### config.mk
export PLATFORM = asap7
export DESIGN_NAME = wormhole_output_allocator
export DESIGN_NICKNAME = d
export VERILOG_FILES = /design/src/rtl/wormhole_output_allocator.sv
export SDC_FILE = /design/constraint.sdc
export NUM_CORES = 1
export LEC_CHECK = 0
export BUFFER_PORTS_ARGS = -buffer_cell BUFx2_ASAP7_75t_R
export CAP_MARGIN = 20
export CORE_MARGIN = 1
export CORE_UTILIZATION = 50
export CORNER = BC
export CTS_CLUSTER_DIAMETER = 10
export DETAILED_ROUTE_END_ITERATION = 10
export GPL_ROUTABILITY_DRIVEN = 0
export PLACE_DENSITY = 0.82
export RECOVER_POWER = 100
export SLEW_MARGIN = 40
export SYNTH_ARGS = -nofsm -noshare
export SYNTH_HDL_FRONTEND = slang
export SYNTH_SLANG_ARGS = --single-unit
export TNS_END_PERCENT = 10
### constraint.sdc
# times in ps, capacitances in fF
create_clock -name i_clk -period 185 [get_ports i_clk]
set_input_delay 9.25 -clock i_clk [delete_from_list [all_inputs] [get_ports i_clk]]
set_output_delay 9.25 -clock i_clk [all_outputs]
set_load 2 [all_outputs]
### src/rtl/wormhole_output_allocator.sv
// Per-output wormhole allocator: round-robin arbitration over head-flit requests,
// packet-long lock on the winner, and credit-gated flit transfers to the crossbar.
`ifndef NPORT
`define NPORT 5
`endif

module wormhole_output_allocator #(
  parameter int size  = `NPORT,
  parameter int DEPTH = 4,
  localparam int SELW = (size > 1) ? $clog2(size) : 1,
  localparam int CW   = $clog2(DEPTH + 1)
) (
  input  logic            i_clk,
  input  logic            i_rst_n,
  input  logic [size-1:0] i_requests,
  input  logic [size-1:0] i_flit_valid,
  input  logic [size-1:0] i_tail,
  input  logic            i_credit,
  output logic [SELW-1:0] o_sel,
  output logic [size-1:0] o_grant,
  output logic            o_valid,
  output logic            o_busy,
  output logic [CW-1:0]   o_credits,
  output logic            o_credit_err
);

  typedef enum logic {IDLE, LOCKED} state_t;

  localparam logic [CW-1:0] FULL = CW'(DEPTH);

  state_t          r_state;
  logic [SELW-1:0] r_sel;
  logic [SELW-1:0] r_last;
  logic [CW-1:0]   r_credits;
  logic            r_credit_err;

  logic [SELW-1:0] w_winner;
  logic            w_xfer;
  logic            w_tail;

  // Walk the candidates from farthest to nearest so the nearest requester after
  // r_last is written last and wins; r_last itself is the final candidate.
  always_comb begin
    w_winner = r_last;
    for (int i = size; i >= 1; i--) begin
      if (i_requests[SELW'((int'(r_last) + i) % size)]) begin
        w_winner = SELW'((int'(r_last) + i) % size);
      end
    end
  end

  assign w_xfer = (r_state == LOCKED) && i_flit_valid[r_sel] && (r_credits != '0);
  assign w_tail = i_tail[r_sel];

  always_comb begin
    o_grant = '0;
    if (w_xfer) begin
      o_grant[r_sel] = 1'b1;
    end
  end

  assign o_valid      = w_xfer;
  assign o_busy       = (r_state == LOCKED);
  assign o_sel        = r_sel;
  assign o_credits    = r_credits;
  assign o_credit_err = r_credit_err;

  always_ff @(posedge i_clk or negedge i_rst_n) begin
    if (!i_rst_n) begin
      r_state      <= IDLE;
      r_sel        <= '0;
      r_last       <= '0;
      r_credits    <= FULL;
      r_credit_err <= 1'b0;
    end else begin
      case (r_state)
        IDLE: begin
          if (|i_requests) begin
            r_sel   <= w_winner;
            r_last  <= w_winner;
            r_state <= LOCKED;
          end
        end
        LOCKED: begin
          if (w_xfer && w_tail) begin
            r_state <= IDLE;
          end
        end
        default: r_state <= IDLE;
      endcase

      // A simultaneous transfer and credit return cancel out.
      if (w_xfer && !i_credit) begin
        r_credits <= r_credits - CW'(1);
      end else if (!w_xfer && i_credit) begin
        if (r_credits == FULL) begin
          r_credit_err <= 1'b1;
        end else begin
          r_credits <= r_credits + CW'(1);
        end
      end
    end
  end

endmodule

Word level (Yosys, flattened, before mapping):

Cells that the tools add are included.

* eq/ne operators: 2
* bitwise logic cells: 2
* div/mod/pow operators: 5
* reduce and logical (&&, ||, !) cells: 15
* $add $sub $neg: 7
* muxes and demuxes: 33
* magnitude comparators: 7

Operators by type and width (count)
* $mod 32x4->32 const B: 5
* $lt 3x5->1 const B: 5
* $mux 3: 8
* $bmux 1 s3: 7
* $mux 1: 15
* $add 3x2->4 const B: 2
* $add 3x3->4 const B: 2
* $logic_and 1x1->1: 6
* $reduce_and 3->1: 2
* $mux 5: 1
* $reduce_bool 5->1: 1
* $reduce_or 5->1: 1
* $add 3x1->4 const B: 1
* $lt 3x4->1 const B: 1
* $add 3x1->3 const B: 1
* $demux 1 s3: 1
* $eq 3x3->1 const B: 1
* $ge 3x1->1 const B: 1
* $reduce_bool 3->1: 1
* $sub 3x1->3 const B: 1
* $logic_not 1->1: 2
* $ne 2x2->1 const B: 1
* $not 1->1: 2
* $pmux 1 s2: 1
* 2 further kinds: 2

* register bits after elaboration: 8
* logic and storage cells: 75
* output and inout port bits: 14
* input port bits: 18

Longest topological paths before layout:

Gate-level depths: netlist of run 1.

* word-level depth: 10
* mapped depth: 9
* mapped depth without buffers: 8

Least setup slack after synthesis of run 1:

OpenSTA, ideal clock, no wires.

* kind: register to register
* start point: register r_last[1]
* end point: register r_last[1]
* stages on the path, launching flop included: 9
* library setup time: 14.9 ps
* path buffers: 1
* data arrival time: 194.4 ps
* required time: 170.1 ps
* slack: -24.3 ps
* path through: DFFASRHQNx1 -> BUFx6f -> INVx6 -> AND4x2 -> AO221x2 -> OR4x1 -> AO32x1 -> AND3x2 -> OAI21x1

* longest elaborated chain between the ends: 9
* elaborated cells on any way between the ends: 32

RTL lines
* start: declaration: line 33 `logic [SELW-1:0] r_last;`
* start signal: assignment: line 80 `r_last <= w_winner;`
* $add 3x3->4: line 46, 47
* $mod 32x4->32: line 46, 47
* $bmux 1 s3: line 46 `if (i_requests[SELW'((int'(r_last) + i) % size)]) begin`
* $mux 1 (not written as such) (2 in series): line 46
* $mux 3 (4 in series): line 46

Several ways; a longest one is shown, not always the timed one. The select of a mux whose other input is x is not followed.
A chain may end at the register's enable or synchronous reset.

==> results.ini, run 1 <==
[placed_design]
dpl_cell_area_sq_um=25.0
hpwl_microns=368
dp_slack_ps=-29.1
port_buffers=31

[critical_path]
timing.critical_path.to_type=output port
arrival_ps=216
start_kind=flip-flop
crit_fanout=9
r2r_setup_slack_ps=-40
path_class=flip-flop to output port
cp_data_required_time_ps=176
slowest_stage=DFFASRHQNx1
crit_chain=BUFx6f, NAND2x1, OA211x2, AO21x1, AO21x2, INVx3, AND2x4, AND3x1, BUFx3
worst-r2r-cell-count=8
reg2reg_from=r_last[0]
cp_slowest_stage_delay_ps=42
r2r_end=r_last[2]

[detailed_routing]
first_pass_iters=3
viasPerCell=6.34
wire_per_inst_microns=1.61
wl_microns=456
drcViolationCount=0
drt-initial-drc-count=15
ant_nets=0
vias=1800

[grt]
grt_use_m3_pct=17.6
grt.total_usage_pct=8.81
grtUsagem2_pct=20.4
grt_pass1_vias=1700
grt_pass1_wl_microns=758
grt_max_degree=16
busiest_layer=M2
grt.overflow.total=0
grt_use_m4_pct=2.29

[power]
powerDensity_nw_per_um2=59600
clkPwrFrac_pct=2.8
comb_power_share_pct=88.3
p_switching_mw=0.679
ir_drop_uv=13600
power.internal_mw=0.875
leakagePower_nw=17.3
pwr-share-seq_pct=8.9
swShare_pct=43.7

[layout]
layout_commonest_cell=BUFx3
drive_above_1_share_pct=56.3
finalNetCount=260
seqCellArea_sq_um=3.03
finalInstanceArea_sq_um=26.1
layout_common_cells=BUFx3 (37), BUFx2 (35), NAND2x1 (14)
multiInputGateArea_sq_um=13.4
n_fill_cell=198
antennaDiodeCount=0
synthToLayoutAreaGrowth_pct=38.1

[synth]
yosys.area.top_type=DFFASRHQNx1
synth_top_area_share_pct=16.1
yosysSeqAreaShare_pct=16.1
netlist_instances=164
synth.distinct_cells=46
syn-cell-area_sq_um=18.9
synth_area_leaders=DFFASRHQNx1 (16%), NAND2x1 (6.9%), AND2x2 (6.5%), AND3x1 (6.0%), AO21x1 (6.0%)
yosysWarningCount=1
ys_ff_latch=8
avgSynthCellArea_sq_um=0.115

[outcome]
status=finished with violations
violations=setup timing

[timing]
post-route-period-util_pct=122
worstMarginPinSlew_ps=47.9
fin_crit_ps=225
slew_violations=0
worst_slack_ps=-40.1
finClkSkew_ps=1.40
maxSlewHeadroom_pct=85.0
rsz0062_at_grt=true
hold_viol_final=0
setup_viol=13
max_clock_freq_mhz=4440

[hold_path]
hp-class=input port to async pin

[cts]
clkTransAtPathRegs_ps=11
clock_latency_ps=28
cts_buffers=3
htreeDepth=1
cts_sinks=8
cts_tree=built
cts_root_buf=BUFx2
cts_buffer_depth=2

[run]
drv_cap=0

[floorplanning]
ios=32
die_x_microns=8.15
dieArea_sq_um=66.3
coreArea_sq_um=36.2
rows=22
start_util_pct=52.1
dieHeight_microns=8.15

-- state kept, by name, indices dropped and copies added (netlist names) --
register	flops
o_busy	1
o_credits	3
r_last	3
o_credit_err	1
-- final cells by class --
class / instances / area share (%)
flip-flops and latches: 8 / 11.6
tie cells: 8 / 1.34
well taps: 44 / 4.92
repair buffers: 77 / 26.3
multi-input cells: 127 / 51.5
inverters: 17 / 3.47
clock buffers: 3 / 0.838
-- Yosys cell counts (all sizes together) --
library cell and n:
AND2 14, AND3 15, AND4 4, AO21 14, AO22 1, AO221 3
AO32 2, AOI21 4, AOI211 1, AOI22 1, BUF 11, DFFASRHQN 8
INV 17, MAJ 1, NAND2 15, NAND3 1, NOR2 3, NOR3 1
OA21 5, OA211 6, OA31 1, OA33 1, OAI21 8, OR2 5
OR3 9, OR4 5, OR5 1, TIEHI 1, XNOR2 4, XOR2 2
-- power groups by stage --
stage                     Combinational, mW  Clock, mW  Sequential (mW)
after global placement                 1.30          0            0.140
after floorplan                       0.992          0            0.157
after CTS                              1.38     0.0436            0.138
after detailed placement               1.31          0            0.141
final                                  1.37     0.0436            0.138
after global routing                   1.42     0.0465            0.139
-- worst max-delay path, delay by kind of cell, from the launching register on --
family	cells	cell delay, ps
flops	1	42
compound gates	3	62
buf+inv	3	40
simple gates	3	40
-- per-stage QoR --
stage	util (%)	instances	power (mW)	hold WS, ps	setup TNS, ps
after floorplan	-	171	1.15	-16.5	-157
after global placement	69.1	274	1.44	14.3	-231
after detailed placement	69.1	274	1.45	14.3	-272
after CTS	72.3	284	1.57	0.880	-418
after global routing	72.0	284	1.61	1.81	-492
final	72.0	284	1.55	1.88	-447
-- kinds of logic after synthesis --
| kind of cell | synth area share (%) |
|---|---|
| xor gates and xnor gates | 5.25 |
| DFF | 16.1 |
| and+or+nand+nor | 36.2 |
| adders and majority gates | 0.695 |
| AOI/OAI and AO/OA | 28.4 |
| other | 0.232 |
| buffers and inverters | 13.1 |
-- worst max-delay path by stage --
stage,startpoint,cells past startpoint,slack (ps),to
after CTS,r_last[0],9,-39,o_grant[1]
after global routing,r_last[0],8,-45,r_last[2]
after global placement,r_last[0],9,-25,o_credits[1]
after floorplan,r_last[2],7,-24,r_last[2]
final,r_last[1],9,-40,o_grant[1]
after detailed placement,r_last[0],7,-29,r_last[2]
-- metal layers --
layer,wire length [microns],part of all wire (%)
M7,0,0
M3,215,47
M5,13,2.9
M6,0,0
M2,165,36
M4,61,13
-- what timing repair did --
action                                  in CTS  in global routing
cloned                                       0                  0
setup buffers                                5                  0
hold buffers                                 2                  0
gates resized for setup                      8                  0
hold endpoints to repair                     8                  0
endpoints found under the setup margin      13                 13
pin swaps                                    7                  4
(Power assumes the default switching activity.)
==> run 2: changes to the inputs <==
Settings changed: CELL_PAD_IN_SITES_DETAIL_PLACEMENT set to 0, CELL_PAD_IN_SITES_GLOBAL_PLACEMENT set to 2, CORE_UTILIZATION 50 to 31.
==> results.ini, run 2 (same netlist as run 1, synthesis figures left out) <==
[detailed_routing]
drt-initial-drc-count=25  ; was 15
vias=1789  ; was 1800
viasPerCell=5.94  ; was 6.34
wl_microns=459  ; was 456 microns
drcViolationCount=0  ; unchanged
ant_nets=0  ; unchanged
wire_per_inst_microns=1.52  ; was 1.61 microns
first_pass_iters=2  ; was 3

[power]
leakagePower_nw=17.8  ; was 17.3 nW
ir_drop_uv=8920  ; was 13600 uV
powerDensity_nw_per_um2=58800  ; was 59600 nW/um^2

[timing]
post-route-period-util_pct=121  ; was 122%
max_clock_freq_mhz=4470  ; was 4440 MHz
hold_viol_final=0  ; unchanged
worst_slack_ps=-39.0  ; was -40.1 ps
holdWs_ps=1.09  ; was 1.88 ps
slew_violations=0  ; unchanged
fin_crit_ps=224  ; was 225 ps
finClkSkew_ps=1.38  ; was 1.40 ps
maxSlewHeadroom_pct=86.1  ; was 85.0%
setup_viol=13  ; unchanged
rsz0062_at_grt=true  ; unchanged
worstMarginPinSlew_ps=44.5  ; was 47.9 ps

[cts]
cts_root_buf=BUFx2  ; unchanged
cts_buffer_depth=2  ; unchanged
cts_buffers=3  ; unchanged
cts_tree=built  ; unchanged
htreeDepth=1  ; unchanged
clock_latency_ps=27  ; was 28 ps
clkTransAtPathRegs_ps=11  ; about the same
cts_sinks=8  ; unchanged

[grt]
grt.overflow.total=0  ; unchanged
grt_pass1_wl_microns=746  ; was 758 microns
grt_max_degree=13  ; was 16
grt_pass1_vias=1678  ; was 1700
grt.total_usage_pct=5.84  ; was 8.81%

[layout]
multiInputGateArea_sq_um=13.5  ; was 13.4 sq um
layout_common_cells=BUFx3 (45), BUFx2 (33), NAND2x1 (15)  ; was BUFx3 (37), BUFx2 (35), NAND2x1 (14)
finalNetCount=265  ; was 260
fin_util_pct=45.6  ; was 72.0%
seqCellArea_sq_um=3.03  ; unchanged
finalInstanceArea_sq_um=26.8  ; was 26.1 sq um
antennaDiodeCount=0  ; unchanged
drive_above_1_share_pct=56.7  ; was 56.3%
synthToLayoutAreaGrowth_pct=42.1  ; was 38.1%
layout_commonest_cell=BUFx3  ; unchanged
n_fill_cell=343  ; was 198

[critical_path]
slowest_stage=DFFASRHQNx1  ; unchanged
cp_data_required_time_ps=200  ; was 176 ps
arrival_ps=239  ; was 216 ps
path_class=flip-flop to flip-flop  ; was flip-flop to output port
crit_chain=BUFx6f, BUFx6f, BUFx6f, OR3x1, AO21x1, AND3x4, AOI21x1, OA211x2, OA31x2  ; was BUFx6f, NAND2x1, OA211x2, AO21x1, AO21x2, INVx3, AND2x4, AND3x1, BUFx3
crit_top_cell=BUFx6f
start_kind=flip-flop  ; unchanged
crit_fanout=6  ; was 9
reg2reg_from=r_last[1]  ; was r_last[0]
cp_slowest_stage_delay_ps=45  ; was 42 ps
critPathLaunch=r_last[1]  ; unchanged
timing.critical_path.to_type=flip-flop  ; was output port

[floorplanning]
coreArea_sq_um=58.8  ; was 36.2 sq um
dieHeight_microns=9.80  ; was 8.15 microns
start_util_pct=32.1  ; was 52.1%
die_x_microns=9.80  ; was 8.15 microns
dieArea_sq_um=96.1  ; was 66.3 sq um
rows=28  ; was 22
ios=32  ; unchanged

[run]
drv_cap=0  ; unchanged

[hold_path]
hp-class=input port to async pin  ; unchanged

[outcome]
violations=setup timing  ; unchanged
status=finished with violations  ; unchanged

[placed_design]
port_buffers=31  ; unchanged
hpwl_microns=379  ; was 368 microns
dpl_cell_area_sq_um=25.2  ; was 25.0 sq um

## run 2: area by class of cell
cell class / instances / share of cell area, %
clock buffer: 3 / 0.815
multi-input combinational: 127 / 50.5
tap: 56 / 6.09
tie: 8 / 1.30
timing repair buffer: 82 / 26.6
sequential: 8 / 11.3
inverter: 17 / 3.37
## run 2: final timing paths
kind / end / slack, ps / cells past startpoint
min in group i_clk: o_busy / 4 / 3
hold / removal: o_credit_err / 1 / 3
setup / recovery: r_last[2] / -39 / 9
max in group asynchronous: o_credits[2] / 162 / 3
hold reg to reg: o_credit_err / 47 / 2
setup reg to reg: r_last[2] / -39 / 9
## run 2: metrics by stage
step	setup WS [ps]	total power [mW]	instances	setup TNS, ps
after floorplan	-23.6	1.15	171	-157
after global placement	-26.2	1.44	287	-208
after detailed placement	-27.4	1.44	287	-207
after CTS	-37.8	1.53	297	-418
after global routing	-43.0	1.64	301	-462
final	-39.0	1.58	301	-405
## run 2: report_power, final
group          switching [mW]  internal, mW  total, mW  leakage [nW]
combinational           0.640         0.758       1.40          16.7
clock                  0.0216        0.0217     0.0433         0.130
sequential             0.0173         0.119      0.136         0.968
total                   0.679         0.899       1.58          17.8
## run 2: metal layers
metal,wire (microns),GRT usage (%),up-vias
M3,221,11.4,92
M4,34,0.587,21
M5,17,2.27,0
M6,0,0,0
M1,-,-,732
M7,0,0,-
M2,186,14.0,944
## run 2: critical path, delay by kind of cell, from the launching register on
family	cells	cell delay, ps
AO/OA/AOI/OAI	4	72
AND/OR/NAND/NOR	2	47
flip-flops	1	45
buffers and inverters	3	44
## run 2: timing repair
| action | CTS | global route |
|---|---|---|
| endpoints found under the setup margin | 12 | 13 |
| hold buffers | 2 | 0 |
| endpoints found under the hold margin | 8 | 0 |
| pin swaps | 5 | 8 |
| setup buffers | 5 | 4 |
| cloned | 0 | 0 |
| resized for setup | 5 | 9 |
==> run 3: changes to the inputs <==
Settings changed: ABC_AREA set to 1, MAX_ROUTING_LAYER set to M5.
==> results.ini, run 3 <==
[placed_design]
dp_cells=300  ; was 287
port_buffers=31  ; unchanged
hpwl_microns=382  ; was 379 microns
dpl_cell_area_sq_um=26.8  ; was 25.2 sq um

[timing]
slew_violations=0  ; unchanged
finClkSkew_ps=1.73  ; was 1.38 ps
maxSlewHeadroom_pct=86.4  ; was 86.1%
worstMarginPinSlew_ps=43.6  ; was 44.5 ps
max_clock_freq_mhz=4340  ; was 4470 MHz
worst_slack_ps=-45.2  ; was -39.0 ps
post-route-period-util_pct=124  ; was 121%
hold_viol_final=0  ; unchanged
setup_viol=14  ; was 13
rsz0062_at_grt=true  ; unchanged
fin_crit_ps=230  ; was 224 ps

[outcome]
status=finished with violations  ; unchanged
violations=setup timing  ; unchanged

[grt]
grt_pass1_wl_microns=743  ; was 746 microns
grt_pass1_vias=1660  ; was 1678
grt.total_usage_pct=7.71  ; was 5.84%
grt_max_degree=9  ; was 13
grt.overflow.total=0  ; unchanged

[layout]
antennaDiodeCount=0  ; unchanged
finalNetCount=282  ; was 265
n_fill_cell=337  ; was 343
finalInstanceArea_sq_um=29.1  ; was 26.8 sq um
drive_above_1_share_pct=55.0  ; was 56.7%
layout.cells.non_filler=318  ; was 301
layout_common_cells=BUFx3 (56), BUFx2 (33), OAI21x1 (21), INVx1 (18), NOR2x1 (18)  ; was BUFx3 (45), BUFx2 (33), NAND2x1 (15)
layout_commonest_cell=BUFx3  ; unchanged
synthToLayoutAreaGrowth_pct=56.2  ; was 42.1%
fin_util_pct=49.8  ; was 45.6%

[hold_path]
hp-class=input port to flip-flop  ; was input port to async pin
hp-start=i_tail[4]
holdPathStages=3
min_to=o_busy

[detailed_routing]
wl_m2_microns=197  ; was 186 microns
wl_m4_microns=20  ; was 34 microns
viasPerCell=5.36  ; was 5.94
vias=1704  ; was 1789
first_pass_iters=2  ; unchanged
wl_microns=448  ; was 459 microns
wire_per_inst_microns=1.41  ; was 1.52 microns
drcViolationCount=0  ; unchanged
dr_wl_m3_microns=214  ; was 221 microns
drt-initial-drc-count=15  ; was 25
ant_nets=0  ; unchanged

[floorplanning]
dieArea_sq_um=95.0  ; was 96.1 sq um
start_util_pct=31.9  ; was 32.1%
ios=32  ; unchanged
dieHeight_microns=9.75  ; was 9.80 microns
coreArea_sq_um=58.4  ; was 58.8 sq um
rows=28  ; unchanged
die_x_microns=9.75  ; was 9.80 microns

[cts]
cts_sinks=8  ; unchanged
clkTransAtPathRegs_ps=13  ; was 11 ps
cts_root_buf=BUFx2  ; unchanged
cts_buffer_depth=2  ; unchanged
clock_latency_ps=28  ; was 27 ps
cts_tree=built  ; unchanged
htreeDepth=1  ; unchanged
cts_buffers=3  ; unchanged

[synth]
syn-cell-area_sq_um=18.6  ; was 18.9 sq um
synth.distinct_cells=32  ; was 46
ys_ff_latch=8  ; unchanged
avgSynthCellArea_sq_um=0.117  ; was 0.115 sq um
synth_area_leaders=DFFASRHQNx1 (16%), OAI21x1 (13%), NOR2x1 (9.9%), AOI21x1 (6.9%), NAND2x1 (5.2%)  ; was DFFASRHQNx1 (16%), NAND2x1 (6.9%), AND2x2 (6.5%), AND3x1 (6.0%), AO21x1 (6.0%)
synthTopCellsByCount=NOR2x1 (21), OAI21x1 (21), INVx1 (19)  ; was NAND2x1 (15), AND2x2 (14), AND3x1 (13), AO21x1 (13), INVx1 (13)
yosysSeqAreaShare_pct=16.3  ; was 16.1%
yosys.area.top_type=DFFASRHQNx1  ; unchanged
async_flop_share_pct=100  ; unchanged
synth_top_area_share_pct=16.3  ; was 16.1%
synth_flop_cell=DFFASRHQNx1  ; unchanged
netlist_instances=159  ; was 164
yosysWarningCount=1  ; unchanged

[run]
drv_cap=0  ; unchanged

[critical_path]
cp_slowest_stage_delay_ps=42  ; was 45 ps
path_class=flip-flop to flip-flop  ; unchanged
slowest_stage=DFFASRHQNx1  ; unchanged
cp_data_required_time_ps=200  ; about the same
cp_num_buf_inv=3  ; unchanged
r2r_end=r_last[1]  ; was r_last[2]
start_kind=flip-flop  ; unchanged
crit_chain=BUFx6f, BUFx4f, XNOR2x2, BUFx3, OAI21x1, AO21x1, OA21x2, OA21x2, OAI21x1, AOI21x1  ; was BUFx6f, BUFx6f, BUFx6f, OR3x1, AO21x1, AND3x4, AOI21x1, OA211x2, OA31x2
reg2reg_from=r_last[0]  ; was r_last[1]
worst-r2r-cell-count=10  ; was 9
r2r_setup_slack_ps=-45  ; was -39 ps
crit_fanout=8  ; was 6
arrival_ps=245  ; was 239 ps
timing.critical_path.to_type=flip-flop  ; unchanged
path_delay_family=compound AO/OA/AOI/OAI gates  ; unchanged

==> run 3: changes by cell type after synthesis, sizes merged, moves of 4 or more <==
cell   change
AOI21      +7
AO21       -4
AND3      -11
OR2        -4
BUF        -7
NOR2      +23
OR3        -9
OA211      -6
INV        +8
AND4       -4
OR4        -5
OAI21     +13
==> run 3: stage by stage <==
| stage | hold slack (ps) | worst slack [ps] | TNS [ps] |
|---|---|---|---|
| after global routing | 0.862 | -51.7 | -613 |
| after detailed placement | 14.3 | -41.8 | -364 |
| final | 0.929 | -45.2 | -527 |
| after floorplan | -16.5 | -44.1 | -269 |
| after global placement | 14.3 | -42.2 | -337 |
| after CTS | 0.788 | -46.4 | -533 |
==> run 3: final cells by class <==
class	count	area [sq um]	share of cell area (%)
tie cells	8	0.350	1.20
multi-input cells	121	13.7	47.0
clock buffers	3	0.219	0.752
inverters	25	1.44	4.96
flip-flops and latches	8	3.03	10.4
well taps	56	1.63	5.61
repair buffers	97	8.75	30.1
==> run 3: worst reg2reg max path, stage by stage (launching register included) <==
cell and delay, ps:
DFFASRHQNx1 42, BUFx6f 19, BUFx4f 18, XNOR2x2 34
BUFx3 19, OAI21x1 11, AO21x1 17, OA21x2 20
OA21x2 18, OAI21x1 9, AOI21x1 11
==> run 3: worst max-delay path by stage <==
stage | startpoint | end | slack (ps) | depth (start not counted)
floorplan | r_last[0] | r_last[1] | -44 | 11
global route | r_last[0] | r_last[0] | -52 | 12
CTS | r_last[0] | r_last[1] | -46 | 12
global placement | r_last[0] | r_last[1] | -42 | 12
finish | r_last[0] | r_last[1] | -45 | 10
detailed placement | r_last[0] | r_last[1] | -42 | 12
==> run 3: kinds of logic (layout without fill, tap and decap cells) <==
group                  count (synthesis)  count (layout)  share of synthesized area [%]
AND/OR/NAND/NOR                       62              62                           34.6
AO/OA/AOI/OAI                         55              55                           33.7
flip-flops                             8               8                           16.3
other                                  1               8                          0.235
buffers and inverters                 29             125                           11.7
XOR/XNOR                               4               4                           3.45
==> run 3: layer usage <==
metal / part of all wire (%) / GRT usage (%)
M7: 0 / -
M6: 0 / -
M5: 3.3 / 1.67
M4: 4.5 / 1.05
M3: 48 / 11.7
M2: 44 / 14.2
==> run 3: repair_timing <==
| action | CTS | global route |
|---|---|---|
| endpoints found under the setup margin | 14 | 14 |
| hold buffers | 2 | 0 |
| setup buffers | 12 | 1 |
| gates resized for setup | 16 | 5 |
| endpoints found under the hold margin | 8 | 0 |
| pin swaps | 11 | 9 |
Power of run 3 is not shown: default switching activity piles up to over one toggle a cycle in this logic, so the estimate is an artifact.
